File: config.mk
export PLATFORM = ihp-sg13g2
export DESIGN_NAME = pulse_capture_la
export DESIGN_NICKNAME = d
export VERILOG_FILES = /design/src/rtl/pulse_capture_la.sv
export SDC_FILE = /design/constraint.sdc
export NUM_CORES = 1
export LEC_CHECK = 0
export BUFFER_PORTS_ARGS = -buffer_cell sg13g2_buf_4
export CAP_MARGIN = 20
export CELL_PAD_IN_SITES_DETAIL_PLACEMENT = 0
export CELL_PAD_IN_SITES_GLOBAL_PLACEMENT = 2
export CORE_ASPECT_RATIO = 2
export CORE_MARGIN = 25
export CORE_UTILIZATION = 29
export DETAILED_ROUTE_END_ITERATION = 10
export GPL_TIMING_DRIVEN = 0
export PLACE_DENSITY = 0.68
export SYNTH_ARGS = -nofsm -noshare
export SYNTH_HDL_FRONTEND = slang
export SYNTH_SLANG_ARGS = --single-unit
File: constraint.sdc
create_clock -name wb_clk_i -period 1.5 [get_ports wb_clk_i]
set_input_delay 0 -clock wb_clk_i [delete_from_list [all_inputs] [get_ports wb_clk_i]]
set_output_delay 0 -clock wb_clk_i [all_outputs]
set_load 0.02 [all_outputs]
File: src/rtl/pulse_capture_la.sv
// pulse_capture_la: measures high/low intervals of a pulse line and queues
// {level, width} records in a show-ahead FIFO drained by a pop strobe.
//
// Ports:
//   wb_clk_i    system clock, all logic on the rising edge
//   wb_rst_i    synchronous active-high reset
//   pulse_i     pulse line under test
//   arm_i       level; rising edge flushes and starts capture, low aborts
//   rd_i        pop strobe, one record per cycle while valid_o=1
//   data_o      FIFO head: [CNT_W] = level that ended, [CNT_W-1:0] = width
//   valid_o     FIFO not empty
//   busy_o      capture in progress (WAIT_EDGE or MEASURE)
//   overflow_o  sticky; a record was dropped on a full FIFO
//   done_o      MAX_REC records produced since the last arm
//
// Build option: define PULSE_CAPTURE_SYNC_EN to put a 2-flop synchronizer
// on pulse_i (one extra cycle of latency, same recorded widths).

module pulse_capture_la #(
    parameter int CNT_W   = 16,
    parameter int DEPTH   = 8,
    parameter int MAX_REC = 255
) (
    input  logic             wb_clk_i,
    input  logic             wb_rst_i,
    input  logic             pulse_i,
    input  logic             arm_i,
    input  logic             rd_i,
    output logic [CNT_W:0]   data_o,
    output logic             valid_o,
    output logic             busy_o,
    output logic             overflow_o,
    output logic             done_o
);

    localparam int AW    = $clog2(DEPTH);
    localparam int PW    = AW + 1;
    localparam int REC_W = (MAX_REC > 1) ? $clog2(MAX_REC + 1) : 1;
    localparam logic [REC_W-1:0] REC_LAST =
        REC_W'((MAX_REC > 0) ? MAX_REC - 1 : 0);

    typedef enum logic [1:0] {
        IDLE,
        WAIT_EDGE,
        MEASURE
    } state_t;

    state_t            state;
    logic              p_s;
    logic              p_d;
    logic              arm_q;
    logic [CNT_W-1:0]  cnt;
    logic [REC_W-1:0]  rec_cnt;
    logic [CNT_W:0]    mem [DEPTH];
    logic [PW-1:0]     wr_ptr;
    logic [PW-1:0]     rd_ptr;
    logic [PW-1:0]     fill;

    logic edge_det;
    logic arm_rise;
    logic push_req;
    logic full;
    logic pop;
    logic do_push;
    logic drop;

    // Input sampling; p_s is the last flop of the sampling path.
`ifdef PULSE_CAPTURE_SYNC_EN
    logic sync1;
    always_ff @(posedge wb_clk_i) begin
        if (wb_rst_i) begin
            sync1 <= 1'b0;
            p_s   <= 1'b0;
        end else begin
            sync1 <= pulse_i;
            p_s   <= sync1;
        end
    end
`else
    always_ff @(posedge wb_clk_i) begin
        if (wb_rst_i) p_s <= 1'b0;
        else          p_s <= pulse_i;
    end
`endif

    always_ff @(posedge wb_clk_i) begin
        if (wb_rst_i) begin
            p_d   <= 1'b0;
            arm_q <= 1'b0;
        end else begin
            p_d   <= p_s;
            arm_q <= arm_i;
        end
    end

    assign edge_det = p_s ^ p_d;
    assign arm_rise = arm_i & ~arm_q;

    // An abort (arm_i low) in the same cycle as an edge wins over the push.
    assign push_req = (state == MEASURE) & edge_det & arm_i;

    assign fill    = wr_ptr - rd_ptr;
    assign full    = (fill == PW'(DEPTH));
    assign valid_o = (wr_ptr != rd_ptr);
    assign pop     = rd_i & valid_o;
    // A pop frees the slot the simultaneous push needs.
    assign do_push = push_req & (~full | pop);
    assign drop    = push_req & full & ~pop;

    assign data_o = valid_o ? mem[rd_ptr[AW-1:0]] : '0;
    assign busy_o = (state != IDLE);

    always_ff @(posedge wb_clk_i) begin
        if (wb_rst_i) begin
            state   <= IDLE;
            cnt     <= '0;
            rec_cnt <= '0;
            done_o  <= 1'b0;
        end else if (arm_rise) begin
            state   <= WAIT_EDGE;
            cnt     <= '0;
            rec_cnt <= '0;
            done_o  <= 1'b0;
        end else if (!arm_i && state != IDLE) begin
            state <= IDLE;
        end else begin
            unique case (state)
                IDLE: ;
                WAIT_EDGE: begin
                    // The partial interval before the first edge is dropped.
                    if (edge_det) begin
                        cnt   <= CNT_W'(1);
                        state <= MEASURE;
                    end
                end
                MEASURE: begin
                    if (edge_det) begin
                        cnt     <= CNT_W'(1);
                        rec_cnt <= rec_cnt + 1'b1;
                        if (MAX_REC != 0 && rec_cnt == REC_LAST) begin
                            done_o <= 1'b1;
                            state  <= IDLE;
                        end
                    end else if (cnt != {CNT_W{1'b1}}) begin
                        cnt <= cnt + 1'b1;
                    end
                end
                default: state <= IDLE;
            endcase
        end
    end

    always_ff @(posedge wb_clk_i) begin
        if (wb_rst_i) begin
            wr_ptr     <= '0;
            rd_ptr     <= '0;
            overflow_o <= 1'b0;
        end else if (arm_rise) begin
            wr_ptr     <= '0;
            rd_ptr     <= '0;
            overflow_o <= 1'b0;
        end else begin
            if (do_push) wr_ptr <= wr_ptr + 1'b1;
            if (pop)     rd_ptr <= rd_ptr + 1'b1;
            if (drop)    overflow_o <= 1'b1;
        end
    end

    // Record stores the level that just ended, hence ~p_s.
    always_ff @(posedge wb_clk_i) begin
        if (do_push) mem[wr_ptr[AW-1:0]] <= {~p_s, cnt};
    end

endmodule

# After elaboration in Yosys (flattened, before gate mapping)

Memory sizes are Yosys's and may differ from the RTL's. A register that Yosys moved wholly into a read port is not among the register bits.
Index checks and enable logic that the tools add are counted.

RAM bits: 136
Logic and storage cells: 73
Register bits after elaboration: 39
Memories kept: 1
Output and inout port bits: 21
Input port bits: 5

Memories:

| name | words | width | rd ports | clocked after memory_dff | write ports | RTL line | source |
|---|---|---|---|---|---|---|---|
| mem  | 8     | 17    | 1        | 1                        | 1           | 54       | `logic [CNT_W:0] mem [DEPTH];` |

Add/sub/neg operators: 5
Bitwise gates (word level): 15
Equality and inequality tests: 14
Mux-type cells: 15
Reductions and logical operators: 12

Operators with widths:

| operator                                              | count |
|---|---|
| two-way mux 16 bit                                    | 3 |
| case mux 16 bit (2 select lines)                      | 1 |
| two-way mux 17 bit                                    | 1 |
| adder 16 x 1 -> 16 bit, second input constant         | 1 |
| inequality test 16 bit, second input constant         | 1 |
| AND reduction 4 bit                                   | 4 |
| adder 4 x 1 -> 4 bit, second input constant           | 2 |
| adder 8 x 1 -> 8 bit, second input constant           | 1 |
| equality test 8 bit, second input constant            | 1 |
| bitwise AND 1 bit                                     | 7 |
| two-way mux 2 bit                                     | 3 |
| two-way mux 3 bit                                     | 2 |
| inverter 1 bit                                        | 6 |
| case mux 2 bit (3 select lines)                       | 1 |
| equality test 4 bit, second input constant            | 1 |
| two-way mux 1 bit                                     | 4 |
| inequality test 2 bit, second input constant          | 2 |
| inequality test 4 x 2 -> 1 bit, second input constant | 1 |
| inequality test 4 x 3 -> 1 bit, second input constant | 1 |
| inequality test 4 bit                                 | 1 |
| inequality test 4 bit, second input constant          | 1 |
| nonzero test 2 bit                                    | 2 |
| subtractor 4 bit                                      | 1 |
| inequality test 3 x 2 -> 1 bit, second input constant | 1 |
| other kinds (12)                                      | 12 |

# Logic depth before layout (Yosys ltp)

Gate-level depths: netlist of run 1.

Depth after elaboration: 7
Gate-level depth with buffers: 10

# Worst setup path after synthesis of run 1

OpenSTA, ideal clock, no wires.

Path kind: reg-to-reg
From: register p_s
To: memory mem[6][13] (netlist bit)
Data required time: 1.378 ns
Arrival time: 1.191 ns
Stages on the path, launching flop included: 9
Slack: 0.187 ns
Setup time: 0.122 ns
Cells stage by stage: dfrbpq_1 xnor2_1 nor2_2 o21ai_1 buf_4 nor3_2 buf_8 buf_8 mux2_1

Longest elaborated chain between the ends: 6

RTL lines:

| item                                    | RTL line | source |
|---|---|---|
| start: declaration                      | 49       | `logic p_s;` |
| start signal: assignment                | 82       | `else p_s <= pulse_i;` |
| XOR 1 bit                               | 96       | `assign edge_det = p_s ^ p_d;` |
| bitwise AND 1 bit (2 in series)         | 100      | `assign push_req = (state == MEASURE) & edge_det & arm_i;` |
| bitwise AND 1 bit                       | 107      | `assign do_push = push_req & (~full \| pop);` |
| two-way mux 1 bit                       | 171      | `if (do_push) mem[wr_ptr[AW-1:0]] <= {~p_s, cnt};` |
| two-way mux 1 bit (implied by the code) | 171      |  |
| end: declaration                        | 54       |  |

Every way passes these cells.

# Final worst setup path of run 1

From: register wr_ptr[2]
To: memory mem[3][11] (netlist bit)

Longest elaborated chain between the ends: 7
Elaborated cells on any way between the ends: 9
Classes of those cells: add/sub (1); eq/ne (2); mux (2); bitwise (4)

RTL lines:

| item                                    | RTL line | source |
|---|---|---|
| start: declaration                      | 55       | `logic [PW-1:0] wr_ptr;` |
| start signal: assignment                | 163      | `if (do_push) wr_ptr <= wr_ptr + 1'b1;` |
| subtractor 4 bit                        | 102      | `assign fill = wr_ptr - rd_ptr;` |
| equality test 4 bit                     | 103      | `assign full = (fill == PW'(DEPTH));` |
| inverter 1 bit                          | 107      |  |
| OR 1 bit                                | 107      |  |
| bitwise AND 1 bit                       | 107      |  |
| two-way mux 1 bit                       | 171      |  |
| two-way mux 1 bit (implied by the code) | 171      |  |

Several ways; a longest one is shown, not always the timed one.

==> impl_metrics.toml, run 1 <==
[outcome]
status = "finished with violations"
violations = "max-fanout violations"

[timing]
fin_crit_ns = 1.492
drv_fanout = 1
finalSetupTns_ns = 0
finClkSkew_ns = 0.01234
fin_ws_ns = 0.007835
slew_violations = 0
relSlewSlack = 0.8791
clock.fmax_mhz = 670.2
fin_crit_sh = 0.9948
setup_viol = 0
rsz0062_at_grt = "true"
hold_viol = 0
worstMarginPinSlew_ns = 0.3031

[die]
die-area_um2 = 81180
die_w_um = 214.4
die_y_um = 378.7
io_pins = 26
row_count = 86
initial_core_util = 0.2944
core_area_um2 = 53210
tapCellCount = 0

[yosys]
synth_cell_type_count = 36
syn_inst = 757
muxShareOfSynthArea = 0.1649
synthTopCellsByArea = "dfrbpq_1, mux4_1, mux2_1, nand2_1, o21ai_1"
synthXorXnorAreaFrac = 0.01853
seq_area_frac_synth = 0.5566
yosys_register_bits = 178
yosysMostFrequentCell = "dfrbpq_1"
synth_compound_area_frac = 0.07538
yosys.area.top_type = "dfrbpq_1"
synth_top_area_share = 0.5566
syn_avg_cell_area_um2 = 20.70
synthSimpleGateAreaFrac = 0.1297
ys.warnings.count = 1
synth_common_cells = "dfrbpq_1, nand2_1, o21ai_1"
synth_comb_area_leader = "multiplexers"
synth_top_flop_cell = "dfrbpq_1"
netlist_area_um2 = 15670

[placed_design]
place_congestion = 0.4903
dp_hpwl_um = 30770
place_ws_ns = -1.072
portBuffers = 25

[grt]
grt_use_total = 0.06585
grt_pass1_wl_um = 55870
grt_pass1_vias = 6779
antenna_found_initial = 0
grt_max_degree = 17
grt_overflow = 0

[clock_tree]
htree_levels = 5
numCtsBuffers = 49
clk_pin_slew_worst_paths_ns = 0.02
cts.sinks = 178
max-clock-path-buffers = 3
cts_root_buf = "buf_16"
worstSkewPairLatency_ns = 0.30
cts_tree = "built"

[finish]
diodes = 0
fin_nets = 1111
fill_cells = 3278
multi_input_area_um2 = 6171
drive_above_1_share = 0.1762
seqCellArea_um2 = 8740
area_growth_pct = 35.98
post-route-util = 0.4004

[routing]
routedWlPerCell_um = 35.22
wl_um = 39380
initialDrtViolationCount = 399
ant_nets = 0
viasPerCell = 5.800
vias = 6484
drtPass1Iterations = 4
drc = 0

[setup_path]
end_kind = "flop"
critPathKind = "flop to flop"
cp_max_fo = 8
cp.arrival_ns = 1.66
r2r-start = "wr_ptr[2]"
critPathLaunchType = "flop"
worstSetupStartpoint = "wr_ptr[2]"
crit_required_ns = 1.67

[power_and_ir_drop]
p_leak_uw = 2.136
switching_share = 0.1486
pwr-share-seq = 0.488
combPwrFrac = 0.010
internal_power_uw = 11240
powerDensity_nw_per_um2 = 619.8
ir_drop_mv = 10.02
p_sw_uw = 1962
clockPowerShare = 0.501

[worst_hold_path]
hold_class = "input pin to flop"
min-delay-start = "wb_rst_i"

[job]
maxCapViolCount = 0
[cells in the final DEF, fill, tap and decap left out, drive strengths merged, types with 9 or more instances in the layout]
cell type and instances:
xnor2 11, tiehi 178, nand4 9, nor2 26
buf 235, nor4 9, o21ai 86, xor2 9
nand2 114, inv 35, nor3 9, nand3 14
mux2 71, dfrbpq 178, a21oi 26, nand2b 24
mux4 34
[worst max-delay path, cell delays in order, from the launching register on]
cell and delay, ns:
dfrbpq_1 0.18, buf_8 0.08, xnor2_1 0.09, nand3_1 0.09
buf_2 0.10, o21ai_1 0.10, buf_4 0.13, buf_16 0.08
or3_1 0.08, buf_8 0.08, buf_16 0.07, buf_16 0.07
buf_16 0.07, mux2_1 0.15
[per-stage QoR]
| step | power, µW | area [µm²] | instances | hold slack, ns |
|---|---|---|---|---|
| 4_1_cts | 13260 | 20750 | 1094 | 0.1950 |
| 6_report | 13200 | 21300 | 1118 | 0.2281 |
| 2_1_floorplan | 6571 | 16950 | 934 | 0.05278 |
| 3_3_place_gp | 6599 | 17310 | 959 | 0.1556 |
| 3_5_place_dp | 6606 | 17690 | 1011 | 0.1544 |
| 5_1_grt | 13500 | 21300 | 1118 | 0.1906 |
[metal layers]
| layer | up-vias | routed length (µm) | global-route usage |
|---|---|---|---|
| Metal5 | - | 46 | 0 |
| Metal4 | 2 | 2219 | 0 |
| Metal3 | 101 | 12770 | 0.07906 |
| Metal2 | 3003 | 24340 | 0.1963 |
| Metal1 | 3378 | - | - |
[registers in the layout, summed over array words and instances, names as in the netlist, named ones only]
register / cells
mem: 136
cnt: 16
rec_cnt: 8
rd_ptr: 4
wr_ptr: 4
state: 2
arm_q: 1
done_o: 1
overflow_o: 1
p_d: 1
p_s: 1
[final timing paths]
| kind | end | cells past startpoint | slack (ns) |
|---|---|---|---|
| setup / recovery | mem[3][11] | 13 | 0.008 |
| hold / removal | p_d | 3 | 0.23 |
| setup reg to reg | mem[3][11] | 13 | 0.008 |
| hold reg to reg | mem[0][8] | 2 | 0.28 |
[logic make-up (layout without fill, tap and decap cells)]
kind of cell           Yosys count  count (layout)
multiplexers                   105             105
AO/OA/AOI/OAI                  125             125
AND/OR/NAND/NOR                237             237
XOR/XNOR                        20              20
flip-flops                     178             178
buffers and inverters           91             275
other                            1             178
[area by class of cell]
class	count	share of cell area
tie	178	0.06064
multi-input combinational	487	0.2896
clock buffer	49	0.1043
buffer	56	0.03662
clock inverter	14	0.003577
timing repair buffer	135	0.08959
sequential	178	0.4102
inverter	21	0.005365
[power by group through the flow]
stage | registers [µW] | logic, µW | clock network (µW)
5_1_grt | 6450 | 156 | 6900
6_report | 6450 | 137 | 6620
3_3_place_gp | 6490 | 105 | 0
3_5_place_dp | 6490 | 113 | 0
2_1_floorplan | 6490 | 77.8 | 0
4_1_cts | 6450 | 125 | 6690
[timing repair]
| action | in CTS | in global routing |
|---|---|---|
| pin swaps | 11 | 17 |
| hold buffers | 5 | 0 |
| hold endpoints to repair | 12 | 0 |
| setup endpoints to repair | 165 | 127 |
| setup buffers | 24 | 29 |
| resized for setup | 112 | 64 |
Power figures use the tool's default switching activity.
==> run 2: changes to the inputs <==
- ABC_AREA: unset -> 1
- PLACE_DENSITY: 0.68 -> unset
- PLACE_DENSITY_LB_ADDON: unset -> 0.1
==> run 2 against run 1 <==
Against the previous run: the flow finishes with violations (max-fanout violations, negative setup slack); utilization up 6.8 points; first-iteration DRC count shrank 5.3%; clock skew decreased by 0.0028 ns; synthesized area is 0.36% higher; fmax fell by 19%; combinational power grew 69%.
==> impl_metrics.toml, run 2 <==
[yosys]
synth_common_cells = "o21ai_1, nand2_1, dfrbpq_1"
synth_top_flop_cell = "dfrbpq_1"
yosys.area.top_type = "dfrbpq_1"
seq_area_frac_synth = 0.5546
synthTopCellsByArea = "dfrbpq_1, o21ai_1, nand2_1, a21oi_1, nor2_1"
ys.warnings.count = 1
synth_top_area_share = 0.5546
yosys_register_bits = 178
synth_cell_type_count = 27
netlist_area_um2 = 15720
syn_avg_cell_area_um2 = 15.68
syn_inst = 1003
yosysMostFrequentCell = "o21ai_1"

[power_and_ir_drop]
power_uw = 13360
powerDensity_nw_per_um2 = 534.4
p_leak_uw = 1.964
ir_drop_mv = 5.896

[timing]
finalSetupTns_ns = -25.62
slew_violations = 0
rsz0062_at_grt = "true"
fin_crit_sh = 1.235
fin_hold_ws_ns = 0.06197
relSlewSlack = 0.8508
worstMarginPinSlew_ns = 0.3741
drv_fanout = 1
setup_viol = 163
finClkSkew_ns = 0.009528
hold_viol = 0
fin_ws_ns = -0.3520
fin_crit_ns = 1.852
clock.fmax_mhz = 539.9

[finish]
diodes = 0
largest_reg_flops = 136
drive_above_1_share = 0.2840
post-route-util = 0.4684
final_area_um2 = 25000
final_cell_mix = "o21ai_1, tiehi, dfrbpq_1, buf_1, nand2_2"
final_common_cell = "o21ai_1"
fin_nets = 1465
area_growth_pct = 58.97

[routing]
ant_nets = 0
wl_um = 44380
drc = 0
initialDrtViolationCount = 378
vias = 7928
viasPerCell = 5.386
drtPass1Iterations = 4
routedWlPerCell_um = 30.15

[setup_path]
r2r-start = "cnt[2]"
reg2regPathDepth = 17
rr_endpoint = "cnt[3]"
end_kind = "flop"
cp.arrival_ns = 2.03
critPathLaunchType = "flop"
crit_required_ns = 1.68
critPathKind = "flop to flop"
ff2ff_setup_slack_ns = -0.35
cp_max_fo = 8

[clock_tree]
clk_pin_slew_worst_paths_ns = 0.02
cts_root_buf = "buf_16"
htree_levels = 5
max-clock-path-buffers = 3
numCtsBuffers = 49
cts.sinks = 178
worstSkewPairLatency_ns = 0.30
cts_tree = "built"

[placed_design]
dpl_cell_area_um2 = 17910
dp_hpwl_um = 33090
portBuffers = 25
place_congestion = 0.4872

[outcome]
violations = "max-fanout violations, negative setup slack"
status = "finished with violations"

[grt]
grt_overflow = 0
grt_pass1_wl_um = 63980
antenna_found_initial = 0
grt_max_degree = 17
grt_use_total = 0.07383
grt_pass1_vias = 8217

[die]
row_count = 86
core_area_um2 = 53370
tapCellCount = 0
die_y_um = 379.3
io_pins = 26
die-area_um2 = 81420
die_w_um = 214.7
initial_core_util = 0.2946

[worst_hold_path]
holdPathStages = 6
hold_class = "input pin to flop"
min-delay-start = "rd_i"

[job]
maxCapViolCount = 0
-- run 2: layout make-up --
type / instances / area [µm²]
Fill cell: 3196 / 28370
Sequential cell: 178 / 8738
Clock buffer: 49 / 2223
Clock inverter: 14 / 76.20
Multi-Input combinational cell: 662 / 6403
Timing Repair Buffer: 238 / 4180
Tie cell: 178 / 1292
Buffer: 60 / 1477
Inverter: 93 / 606.0
-- run 2: layer usage --
layer,wire length (µm),track usage,vias to the layer above
Metal3,15060,0.09250,101
Metal1,-,-,4224
Metal4,1210,0,0
Metal2,28100,0.2152,3603
Metal5,0,0,-
-- run 2: kinds of logic after synthesis --
group                     after synthesis  synth area share
and+or+nand+nor                       346            0.1740
AOI/OAI and AO/OA                     296            0.1732
DFF                                   178            0.5546
buffers and inverters                 162           0.07536
muxes                                  17           0.01962
xor gates and xnor gates                3          0.002770
other                                   1         0.0004616
-- run 2: worst max path at each step --
stage / start / end / slack [ns] / depth (start not counted)
final: cnt[2] / cnt[3] / -0.35 / 17
after global routing: cnt[2] / cnt[5] / -0.48 / 17
after CTS: cnt[3] / cnt[1] / -0.42 / 16
after detailed placement: cnt[2] / cnt[10] / -1.04 / 15
after global placement: cnt[2] / cnt[8] / -0.57 / 13
after floorplan: cnt[1] / cnt[5] / -0.0009 / 13
-- run 2: power breakdown --
part           switching (µW)  internal, µW  total, µW
Sequential               10.7          6470       6480
Combinational             154          77.9        232
Clock                    1890          4760       6650
Total                    2050         11300      13400
-- run 2: stage by stage --
stage | cells | setup WS [ns]
global placement | 1205 | -0.5660
CTS | 1476 | -0.4190
finish | 1472 | -0.3520
detailed placement | 1278 | -1.038
global route | 1472 | -0.4826
floorplan | 1180 | -0.0008770
-- run 2: timing repair --
item	4_1_cts	5_1_grt
setup endpoints to repair	178	188
resized for setup	419	125
hold buffers	3	0
hold endpoints to repair	6	0
setup buffers	141	49
pin swaps	24	31
-- run 2: critical path: stages (launching register included) --
cell and delay (ns):
dfrbpq_2 0.21, inv_8 0.03, buf_16 0.07, nor3_2 0.14
nand4_1 0.14, buf_2 0.13, nor3_2 0.09, nand4_1 0.10
buf_2 0.11, nor3_2 0.14, nand3_1 0.11, buf_4 0.11
nand2_2 0.06, inv_4 0.05, buf_16 0.07, buf_16 0.08
nor2_2 0.05, nor2_1 0.04
==> run 3: changes to the inputs <==
- ABC_AREA: 1 -> unset
==> run 3 against run 2 <==
Against the previous run: the flow finishes with violations (max-fanout violations); power fell by 0.80%; fmax up 29%; critical path depth down 6; combinational power down 38%; flip-flop and latch count stayed put; clock power about the same; clock skew increased by 0.0019 ns; critical endpoint is now mem[3][6]; clock-buffer cell count stayed put; cell count down 21%; global-route usage shrank 0.41 points; utilization is 5.5 points lower; critical path type unchanged.
==> impl_metrics.toml, run 3 (synthesized netlist as in run 1, its figures left out) <==
[power_and_ir_drop]
power_uw = 13250
ir_drop_mv = 11.53
p_leak_uw = 2.102
powerDensity_nw_per_um2 = 602.2

[die]
die_w_um = 214.4
die_y_um = 378.7
die-area_um2 = 81180
core_area_um2 = 53210
io_pins = 26
initial_core_util = 0.2944
row_count = 86
tapCellCount = 0

[clock_tree]
htree_levels = 5
cts_tree = "built"
worstSkewPairLatency_ns = 0.30
cts.sinks = 178
clk_pin_slew_worst_paths_ns = 0.02
cts_root_buf = "buf_16"
max-clock-path-buffers = 3
numCtsBuffers = 49

[setup_path]
cp_slowest_stage_delay_ns = 0.22
cpMaxStageDelayCell = "dfrbpq_2"
worst-path-buf-inv = 6
critPathKind = "flop to flop"
critPathLaunchType = "flop"
crit_required_ns = 1.67
path_common_cell = "buf_16"
cp_max_fo = 8
crit_chain = "xnor2_1, nand3_1, buf_2, o21ai_1, buf_4, buf_16, or3_1, buf_8, buf_16, buf_16, mux2_1"
cp.arrival_ns = 1.61
crit_family = "buffers and inverters"
end_kind = "flop"

[timing]
fin_hold_ws_ns = 0.2183
clock.fmax_mhz = 695.2
finalSetupTns_ns = 0
drv_fanout = 1
fin_crit_ns = 1.438
fin_crit_sh = 0.9590
finClkSkew_ns = 0.01143
setup_viol = 0
relSlewSlack = 0.8824
hold_viol = 0
rsz0062_at_grt = "true"
worstMarginPinSlew_ns = 0.2949
slew_violations = 0

[finish]
drive_above_1_share = 0.1796
multi_input_area_um2 = 6187
final_common_cell = "tiehi"
largest_reg_flops = 136
final_cell_mix = "tiehi, dfrbpq_1, buf_1, nand2_1, o21ai_1"
seqCellArea_um2 = 8745
area_growth_pct = 40.43
final_area_um2 = 22000
diodes = 0
post-route-util = 0.4135
fin_nets = 1157
fill_cells = 3248

[grt]
grt_pass1_wl_um = 58240
antenna_found_initial = 0
grt_use_total = 0.06974
grt_max_degree = 17
grt_pass1_vias = 6697
grt_overflow = 0

[routing]
routedWlPerCell_um = 36.15
viasPerCell = 5.627
wl_um = 42080
drtPass1Iterations = 4
ant_nets = 0
initialDrtViolationCount = 386
vias = 6550
drc = 0

[placed_design]
dpl_cell_area_um2 = 17690
place_congestion = 0.4765
portBuffers = 25
dp_hpwl_um = 32520

[outcome]
status = "finished with violations"
violations = "max-fanout violations"

[job]
maxCapViolCount = 0

[worst_hold_path]
hold_class = "input pin to flop"
-- run 3: cell types whose count changed in the layout (fill, tap and decap cells not counted), moves of 34 or more --
cell	delta
o21ai_1	-125
nand2_2	-113
mux2_1	+54
inv_1	-52
buf_16	-44
nand2_1	+43
a21oi_1	-36
mux4_1	+34
-- run 3: through the flow --
stage          instances  setup slack [ns]
6_report            1164           0.06151
5_1_grt             1164          -0.03856
4_1_cts             1107          -0.02031
3_5_place_dp        1011            -1.190
3_3_place_gp         959           -0.2683
2_1_floorplan        934            0.1866
-- run 3: worst paths after layout --
path                    from         end  slack, ns  cells after the start
setup reg to reg   wr_ptr[2]   mem[3][6]       0.06                     11
setup / recovery   wr_ptr[2]   mem[3][6]       0.06                     11
hold / removal      wb_rst_i         p_d       0.22                      3
hold reg to reg   mem[1][13]  mem[1][13]       0.28                      2
-- run 3: what timing repair did --
action | CTS | global route
setup buffers | 36 | 65
endpoints found under the hold margin | 11 | 0
pin swaps | 11 | 38
hold buffers | 5 | 0
setup endpoints to repair | 169 | 142
gates resized for setup | 132 | 77
-- run 3: per-layer routing --
| metal | GRT usage | vias up | wire length [µm] |
|---|---|---|---|
| Metal5 | 0 | - | 0 |
| Metal4 | 0.001498 | 0 | 1836 |
| Metal3 | 0.08564 | 94 | 13980 |
| Metal2 | 0.2040 | 2993 | 26260 |
| Metal1 | - | 3463 | - |
-- run 3: power breakdown --
group,total [µW],switching (µW),internal (µW)
clock network,6660,1900,4760
registers,6450,2.59,6450
logic,143,102,40.6
total,13200,2000,11200
-- run 3: layout make-up --
type | instances | area share
Timing Repair Buffer | 180 | 0.1131
Clock inverter | 14 | 0.003464
Tie cell | 178 | 0.05872
Inverter | 21 | 0.005278
Sequential cell | 178 | 0.3975
Buffer | 57 | 0.03967
Clock buffer | 49 | 0.1010
Multi-Input combinational cell | 487 | 0.2812
-- run 3: worst register-to-register path: stages, from the launching register on --
cell	delay, ns
dfrbpq_2	0.22
xnor2_1	0.11
nand3_1	0.09
buf_2	0.12
o21ai_1	0.10
buf_4	0.13
buf_16	0.08
or3_1	0.09
buf_8	0.09
buf_16	0.07
buf_16	0.07
mux2_1	0.15
